==> src/rtl/regfile_wb_arbiter_pkg.sv <==
// Shared register-file definitions for the writeback path.
// Widths, register count and the writeback request bundle.
package regfile_pkg;

   localparam int XLEN       = 64;
   localparam int REG_ADDR_W = 5;
   localparam int NUM_REGS   = 32;

   typedef struct packed {
      logic                  valid;
      logic [REG_ADDR_W-1:0] reg_num;
      logic [XLEN-1:0]       data;
   } wb_req_t;

   function automatic logic is_x0(input logic [REG_ADDR_W-1:0] r);
      return r == '0;
   endfunction

endpackage

==> src/rtl/regfile_wb_arbiter_if.sv <==
// Writeback request bus between the requesters and the arbiter.
// Requesters drive valid/reg/data/stall; the arbiter answers with ready.
interface regfile_wb_arbiter_if
   import regfile_pkg::*;
#(
   parameter int NREQ = 2,
   parameter int XLEN = 64
) ();

   logic [NREQ-1:0]                 req_valid;
   logic [NREQ-1:0][REG_ADDR_W-1:0] req_reg;
   logic [NREQ-1:0][XLEN-1:0]       req_data;
   logic [NREQ-1:0]                 req_ready;
   logic                            stall;

   modport master (
      output req_valid,
      output req_reg,
      output req_data,
      output stall,
      input  req_ready
   );

   modport slave (
      input  req_valid,
      input  req_reg,
      input  req_data,
      input  stall,
      output req_ready
   );

endinterface

==> src/rtl/regfile_wb_arbiter_rr_arbiter.sv <==
// Round-robin selector: one-hot grant of the first request
// found scanning upward from ptr+1 with wrap-around.
module rr_arbiter #(
   parameter  int NREQ = 2,
   localparam int IW   = $clog2(NREQ)
) (
   input  logic [NREQ-1:0] req,
   input  logic [IW-1:0]   ptr,
   output logic [NREQ-1:0] gnt
);

   logic [NREQ-1:0] hi;
   logic            found;

   // Requests above the pointer win first; otherwise wrap to the lowest.
   always_comb begin
      hi    = '0;
      gnt   = '0;
      found = 1'b0;
      for (int i = 0; i < NREQ; i++) begin
         hi[i] = req[i] && (i > int'(ptr));
      end
      for (int i = 0; i < NREQ; i++) begin
         if (!found && hi[i]) begin
            gnt[i] = 1'b1;
            found  = 1'b1;
         end
      end
      for (int i = 0; i < NREQ; i++) begin
         if (!found && req[i]) begin
            gnt[i] = 1'b1;
            found  = 1'b1;
         end
      end
   end

endmodule

==> src/rtl/regfile_wb_arbiter.sv <==
// Writeback arbiter: round-robin choice among NREQ requesters,
// one accepted write per cycle, registered onto the regfile write port.
module regfile_wb_arbiter
   import regfile_pkg::*;
#(
   parameter  int NREQ = 2,
   parameter  int XLEN = 64,
   localparam int IW   = $clog2(NREQ)
) (
   input  logic                  clk,
   input  logic                  reset,
   regfile_wb_arbiter_if.slave   bus,
   output logic                  reg_write,
   output logic [REG_ADDR_W-1:0] w_reg,
   output logic [XLEN-1:0]       w_data,
   output logic [IW-1:0]         grant_id
);

   logic [IW-1:0]         last_grant;
   logic [NREQ-1:0]       gnt;
   logic                  xfer;
   logic [IW-1:0]         sel;
   logic [REG_ADDR_W-1:0] sel_reg;
   logic [XLEN-1:0]       sel_data;

   rr_arbiter #(
      .NREQ (NREQ)
   ) u_rr (
      .req (bus.req_valid),
      .ptr (last_grant),
      .gnt (gnt)
   );

   // Ready never looks at reg/data, so requesters see no payload path.
   assign bus.req_ready = (reset || bus.stall) ? '0 : gnt;
   assign xfer          = |bus.req_ready;

   // Encode the one-hot grant and steer the winner's payload.
   always_comb begin
      sel      = '0;
      sel_reg  = '0;
      sel_data = '0;
      for (int i = 0; i < NREQ; i++) begin
         if (gnt[i]) begin
            sel      = IW'(i);
            sel_reg  = bus.req_reg[i];
            sel_data = bus.req_data[i];
         end
      end
   end

   // Output stage; x0 writes move the pointer but leave the port alone.
   always_ff @(posedge clk or posedge reset) begin
      if (reset) begin
         last_grant <= IW'(NREQ - 1);
         reg_write  <= 1'b0;
         w_reg      <= '0;
         w_data     <= '0;
         grant_id   <= '0;
      end else begin
         reg_write <= 1'b0;
         if (xfer) begin
            last_grant <= sel;
            if (!is_x0(sel_reg)) begin
               reg_write <= 1'b1;
               w_reg     <= sel_reg;
               w_data    <= sel_data;
               grant_id  <= sel;
            end
         end
      end
   end

endmodule
==> src/flat_wrapper.sv <==
// flat-port wrapper written by rule: the top's interface ports become plain ports
module regfile_wb_arbiter_flat import regfile_pkg::*;
#(
   parameter  int NREQ = 2,
   parameter  int XLEN = 64,
   localparam int IW   = $clog2(NREQ)
)
  (clk, reset, reg_write, w_reg, w_data, grant_id, bus_req_valid, bus_req_reg, bus_req_data, bus_stall, bus_req_ready);
  regfile_wb_arbiter_if #(.NREQ(NREQ), .XLEN(XLEN)) bus_i ();
  input  logic clk;
  input  logic reset;
  output logic reg_write;
  output logic [REG_ADDR_W-1:0] w_reg;
  output logic [XLEN-1:0] w_data;
  output logic [IW-1:0] grant_id;
  input wire logic [$bits(bus_i.req_valid)-1:0] bus_req_valid;
  input wire logic [$bits(bus_i.req_reg)-1:0] bus_req_reg;
  input wire logic [$bits(bus_i.req_data)-1:0] bus_req_data;
  input wire logic [$bits(bus_i.stall)-1:0] bus_stall;
  output wire logic [$bits(bus_i.req_ready)-1:0] bus_req_ready;
  assign bus_i.req_valid = bus_req_valid;
  assign bus_i.req_reg = bus_req_reg;
  assign bus_i.req_data = bus_req_data;
  assign bus_i.stall = bus_stall;
  assign bus_req_ready = bus_i.req_ready;
  regfile_wb_arbiter #(.NREQ(NREQ), .XLEN(XLEN)) u_core (.clk(clk), .reset(reset), .bus(bus_i), .reg_write(reg_write), .w_reg(w_reg), .w_data(w_data), .grant_id(grant_id));
endmodule
==> config.mk <==
export PLATFORM = ihp-sg13g2
export DESIGN_NAME = regfile_wb_arbiter_flat
export DESIGN_NICKNAME = d
export VERILOG_FILES = /design/src/rtl/regfile_wb_arbiter_pkg.sv /design/src/rtl/regfile_wb_arbiter_if.sv /design/src/rtl/regfile_wb_arbiter_rr_arbiter.sv /design/src/rtl/regfile_wb_arbiter.sv /design/src/flat_wrapper.sv
export SDC_FILE = /design/constraint.sdc
export NUM_CORES = 1
export LEC_CHECK = 0
export BUFFER_PORTS_ARGS = -buffer_cell sg13g2_buf_4
export CORE_ASPECT_RATIO = 1.4
export CORE_UTILIZATION = 42
export CTS_CLUSTER_DIAMETER = 200
export DETAILED_ROUTE_END_ITERATION = 16
export GPL_ROUTABILITY_DRIVEN = 0
export MAX_ROUTING_LAYER = Metal4
export PLACE_DENSITY = 0.84
export SYNTH_ARGS = -nofsm -noshare
export SYNTH_HDL_FRONTEND = slang
export SYNTH_SLANG_ARGS = --single-unit
==> constraint.sdc <==
create_clock -name clk -period 1.7 [get_ports clk]
set_input_delay 0.17 -clock clk [delete_from_list [all_inputs] [get_ports clk]]
set_output_delay 0.17 -clock clk [all_outputs]
set_load 0.01 [all_outputs]
==> key figures, run 1 <==
Routing
  • DRT iter0 DRCs: 295
  • Via density: 5.673
  • Routed Antenna Nets: 0
  • Drt wl/cell: 30.39 µm
  • Drt first pass iters: 4
  • DR vias: 3415
  • Drt total wl: 18300 µm
  • DRC: 0

Place
  • Dpl hpwl: 15530 µm
  • IO buf count: 215

Clocking
  • # clock sinks: 72
  • H-tree Lvls: 4
  • Clk Latency, worst-skew pair: 290 ps
  • CTS tree: built
  • CTS Buffer Depth: 2
  • # hold bufs at CTS: 0
  • Total CTS buffers: 17
  • Postcts setup bufs: 0
  • Post-cts sizing count: 0
  • CTS clock-pin slew for the worst setup and hold paths: 30 ps
  • Root buf cell: buf_8

Yosys
  • Ys Warns: 1
  • Synthesized cell area: 6477 µm²
  • Post-synth top area share: 54.48%
  • Ranking of synthesized cells by area: dfrbpq_1 54%, mux2_1 18%, a22oi_1 11%
  • Synth Flop Type: dfrbpq_1
  • Register bit total from synthesis: 72
  • Syn Nets: 483
  • Cells after Synth: 340
  • Post-synthesis cell type count: 23
  • Leading area contributor after synthesis: dfrbpq_1
  • Sequential share of the synthesized area: 54.48%
  • Post-Syn Area per Cell: 19.05 µm²

Global route
  • Total GRT Usage: 13.64%
  • First-pass GRT wire length: 27140 µm
  • Remaining Overflow, GRT: 0
  • Largest net degree at the start of global routing: 17
  • Antenna violations before repair: 0
  • Vias in the first global route: 3565

Setup path
  • Critical path class: flip-flop to flip-flop
  • Reg-to-Reg End: u_core.w_data[30]
  • Crit Path Max Fanout: 8
  • Arrival @ worst endpoint: 1650 ps
  • R2R cell count: 8
  • Critical R2R Launch: u_core.last_grant
  • Setup crit end kind: flip-flop
  • Startpoint types: flip-flop
  • Crit path required time: 1870 ps
  • R2R setup slack: 220 ps

Die
  • Die area: 25460 µm²
  • Core Rows: 38
  • I/O pins: 216
  • Die Y: 181.9 µm
  • Die width: 140.0 µm
  • Initial Util: 43.10%
  • # Taps: 0
  • Core area: 15030 µm²

Hold path
  • Hold_sp: bus_stall
  • Hold Path Depth: 3
  • WHS Endpoint: u_core.last_grant
  • Hold crit path type: primary input to flip-flop

STA
  • Min cycle time layout: 1480 ps
  • Unrepaired setup endpoints after global routing: no
  • Max-slew headroom: 90.61%
  • Final worst path period share: 87.04%
  • Final hold violation count: 0
  • Setup violators final: 0
  • Max-fanout violation count: 1
  • Clock Skews: 3.235 ps
  • Setup TNS: 0 ps
  • Final Max Slew Viols: 0
  • Fmax: 675.8 MHz
  • Least-Margin Pin Slew: 235.4 ps

Pwr
  • Sw power: 1.288 mW
  • Clk pwr share: 30.6%
  • Leak: 394.8 nW
  • Pint: 5.185 mW
  • Pwr Density: 616.3 nW/µm²
  • Gate power share: 22.0%
  • Sequential Power Share: 47.3%
  • Switching Fraction: 19.90%
  • Tot Pwr: 6.473 mW
  • Maximum VDD drop: 0.02236 V

Layout
  • Nets: 739
  • Antenna diodes: 0
  • Max reg flops: 64
  • Share of cells above drive strength 1: 40.53%
  • Commonest non-fill, non-tap cell in the layout: buf_4
  • Area growth from synthesis to final layout: 62.16%
  • Commonest non-fill, non-tap cells in the layout: 219 x buf_4, 75 x inv_1, 72 x dfrbpq_1

Run
  • Max Cap Viol: 0

Run status
  • Outcome: finished, violations left
  • Failing checks: fanout limit
## power groups by stage
stage                     registers, mW  logic (mW)  clock network (mW)
after global routing               3.10        1.53                2.08
after global placement             3.07        1.40                   0
after CTS                          3.07        1.44                2.01
final                              3.06        1.43                1.98
after floorplan                    3.12       0.479                   0
after detailed placement           3.08        1.43                   0
## critical path, stage by stage, from the launching register on
cell,delay [ps]
dfrbpq_1,190
nand2b_2,140
a22oi_1,190
nand2_1,110
o21ai_1,190
inv_2,60
buf_4,100
buf_1,190
mux2_1,190
## logic make-up after synthesis
| group | count (synthesis) | synth area share (%) |
|---|---|---|
| flops | 72 | 54.48 |
| simple gates | 34 | 4.904 |
| compound gates | 79 | 13.05 |
| mux | 64 | 17.93 |
| buf+inv | 91 | 9.640 |
## worst max-delay path by stage
| stage | from | to | slack, ps | cells past startpoint |
|---|---|---|---|---|
| after global routing | u_core.last_grant | u_core.w_data[30] | 40 | 8 |
| after floorplan | reset | u_core.grant_id | 70 | 1 |
| after global placement | bus_req_valid[1] | u_core.w_data[3] | 270 | 9 |
| final | u_core.last_grant | u_core.w_data[30] | 220 | 8 |
| after detailed placement | bus_req_valid[1] | u_core.w_data[30] | 180 | 9 |
| after CTS | u_core.last_grant | u_core.w_data[33] | 220 | 8 |
## metrics by stage
| stage | utilization (%) | hold WS (ps) | cell area [µm²] | setup slack, ps | instances |
|---|---|---|---|---|---|
| after floorplan | - | 284.2 | 6477 | 67.72 | 340 |
| after global placement | 64.56 | 292.3 | 9703 | 273.0 | 576 |
| after detailed placement | 64.61 | 295.6 | 9711 | 182.6 | 577 |
| after CTS | 69.88 | 78.14 | 10500 | 218.9 | 602 |
| after global routing | 69.88 | 83.16 | 10500 | 38.57 | 602 |
| final | 69.88 | 86.51 | 10500 | 220.2 | 602 |
## metal layers
layer | up-vias | track usage (%) | wire length, µm
Metal5 | - | - | 0
Metal4 | 0 | 0.2156 | 621
Metal1 | 1755 | - | -
Metal3 | 114 | 12.37 | 6531
Metal2 | 1546 | 28.70 | 11140
## Yosys cell counts, drive strengths merged (3+ instances only)
master	instances
dfrbpq	72
nand2	3
nor2	5
and2	10
nand2b	4
o21ai	7
nand3	4
a22oi	68
mux2	64
buf	23
inv	68
## cell type report
| class | instances | area, µm² |
|---|---|---|
| Clock inverter | 8 | 43.55 |
| Fill cell | 667 | 4527 |
| Clock buffer | 17 | 749.3 |
| Multi-Input combinational cell | 177 | 2326 |
| Sequential cell | 72 | 3527 |
| Inverter | 68 | 372.0 |
| Timing Repair Buffer | 260 | 3485 |
Note: power is estimated with default switching activity, not from simulation.
==> inputs of run 2 (changes only) <==
Settings changed: PLACE_DENSITY 0.84 to 0.9.
==> key figures, run 2 (same netlist as run 1, synthesis figures left out) <==
Die
  • Initial Util: 43.10% (unchanged)
  • Core Rows: 38 (unchanged)
  • I/O pins: 216 (unchanged)
  • Die Y: 181.9 µm (unchanged)
  • Die area: 25460 µm² (unchanged)
  • # Taps: 0 (unchanged)
  • Die width: 140.0 µm (unchanged)
  • Core area: 15030 µm² (unchanged)

Pwr
  • Pwr Density: 616.9 nW/µm² (+0.10%)
  • Clk pwr share: 30.8% (+0.2 points)
  • Pint: 5.186 mW (about the same)
  • Sequential Power Share: 47.2% (about the same)
  • Gate power share: 22.0% (about the same)
  • Tot Pwr: 6.483 mW (+0.15%)
  • Switching Fraction: 20.00% (+0.11 points)
  • Leak: 398.0 nW (+0.79%)
  • Sw power: 1.297 mW (+0.69%)
  • Maximum VDD drop: 0.009874 V (-56%)

STA
  • Setup violators final: 0 (unchanged)
  • Final worst path period share: 91.28% (+4.2 points)
  • Final hold violation count: 0 (unchanged)
  • Clock Skews: 2.805 ps (-0.4291 ps)
  • Least-Margin Pin Slew: 226.5 ps (-8.913 ps)
  • Min cycle time layout: 1552 ps (+71.99 ps)
  • Hold Slack: 91.15 ps (+4.642 ps)
  • Max-fanout violation count: 1 (unchanged)
  • Max-slew headroom: 90.97% (+0.36 points)
  • Fmax: 644.4 MHz (-4.6%)
  • Setup TNS: 0 ps (unchanged)
  • Final Max Slew Viols: 0 (unchanged)

Clocking
  • Clk Latency, worst-skew pair: 290 ps (about the same)
  • CTS tree: built
  • H-tree Lvls: 4 (unchanged)
  • Root buf cell: buf_8
  • Total CTS buffers: 17 (unchanged)
  • CTS clock-pin slew for the worst setup and hold paths: 30 ps (about the same)
  • # hold bufs at CTS: 0 (unchanged)
  • CTS Buffer Depth: 2 (unchanged)
  • # clock sinks: 72 (unchanged)

Setup path
  • Setup crit end kind: flip-flop
  • CP cell instances: nand2b_2, a22oi_1, nand2_1, o21ai_1, inv_2, buf_2, buf_1, mux2_1
  • Critical path class: flip-flop to flip-flop
  • Sum of buffers and inverters on the critical path: 3 (unchanged)
  • Cell family with most CP delay: buffers and inverters
  • Crit-path max cell delay: 200 ps (about the same)
  • Crit path required time: 1870 ps (about the same)
  • Startpoint types: flip-flop
  • R2R setup slack: 150 ps (-70 ps)
  • Arrival @ worst endpoint: 1730 ps (+80 ps)
  • Crit Path Max Fanout: 7 (-1)
  • Slowest stage cell, crit path: dfrbpq_1

Routing
  • Via density: 5.609 (-1.1%)
  • Drt total wl: 18360 µm (+0.37%)
  • Drt first pass iters: 4 (unchanged)
  • DRT iter0 DRCs: 225 (-24%)
  • DRC: 0 (unchanged)
  • DR vias: 3388 (-0.79%)
  • Routed Antenna Nets: 0 (unchanged)
  • Drt wl/cell: 30.40 µm (about the same)

Layout
  • Max reg flops: 64 (unchanged)
  • Area growth from synthesis to final layout: 62.24% (about the same)
  • Final Cell Area: 10510 µm² (about the same)
  • Antenna diodes: 0 (unchanged)
  • Filler cell count: 650 (-2.5%)
  • Nets: 741 (+0.27%)
  • Commonest non-fill, non-tap cell in the layout: buf_4
  • Share of cells above drive strength 1: 40.56% (about the same)
  • Commonest non-fill, non-tap cells in the layout: 217 x buf_4, 75 x inv_1, 72 x dfrbpq_1
  • Post-layout util: 69.92% (about the same)

Global route
  • Antenna violations before repair: 0 (unchanged)
  • Vias in the first global route: 3514 (-1.4%)
  • Remaining Overflow, GRT: 0 (unchanged)
  • First-pass GRT wire length: 27060 µm (-0.29%)
  • Largest net degree at the start of global routing: 17 (unchanged)
  • Total GRT Usage: 13.74% (+0.098 points)

Place
  • IO buf count: 215 (unchanged)
  • Dpl hpwl: 15460 µm (-0.47%)
  • Dpl cell area: 9702 µm² (about the same)

Run status
  • Failing checks: fanout limit
  • Outcome: finished, violations left

Run
  • Max Cap Viol: 0 (unchanged)

Hold path
  • Hold crit path type: primary input to flip-flop
-- run 2: cell count changes in the layout (fill, tap and decap cells not counted) --
cell / before / now
buf_4: 219 / 217
buf_1: 36 / 37
buf_2: 5 / 8
-- run 2: worst paths after layout --
path | from | to | depth (start not counted)
setup / recovery | u_core.last_grant | u_core.w_data[20] | 8
hold / removal | bus_stall | u_core.last_grant | 3
setup reg to reg | u_core.last_grant | u_core.w_data[20] | 8
hold reg to reg | u_core.w_reg[1] | u_core.w_reg[1] | 1
max in group asynchronous | reset | u_core.w_data[56] | 5
min in group asynchronous | reset | u_core.w_data[31] | 2
-- run 2: layout make-up --
cell class	count	area, µm²	share of cell area [%]
clock buffer	17	749.3	7.131
clock inverter	8	43.55	0.4144
inverter	68	372.0	3.539
multi-input combinational	177	2326	22.13
sequential	72	3527	33.56
timing repair buffer	262	3491	33.22
-- run 2: per-layer routing --
layer | track usage, % | wire length, µm | vias up
Metal2 | 28.70 | 10920 | 1511
Metal1 | - | - | 1760
Metal5 | - | 0 | -
Metal4 | 0.6828 | 960 | 0
Metal3 | 12.26 | 6477 | 117
-- run 2: worst min-delay path, cell delays in order --
cell	delay (ps)
buf_4	70
nor3_1	30
nor2_1	50
-- run 2: through the flow --
stage / cells / setup WS (ps)
2_1_floorplan: 340 / 67.72
3_3_place_gp: 577 / 209.5
3_5_place_dp: 577 / 119.5
4_1_cts: 602 / 137.8
5_1_grt: 604 / -20.15
6_report: 604 / 148.3
-- run 2: timing repair --
item                                    4_1_cts  5_1_grt
endpoints found under the setup margin        0        1
gates resized for setup                       0        0
setup buffers                                 0        2
-- run 2: power groups by stage --
stage | clock, mW | sequential [mW] | combinational [mW]
2_1_floorplan | 0 | 3.12 | 0.479
3_3_place_gp | 0 | 3.06 | 1.40
3_5_place_dp | 0 | 3.08 | 1.44
4_1_cts | 2.02 | 3.06 | 1.45
5_1_grt | 2.09 | 3.10 | 1.54
6_report | 2.00 | 3.06 | 1.43
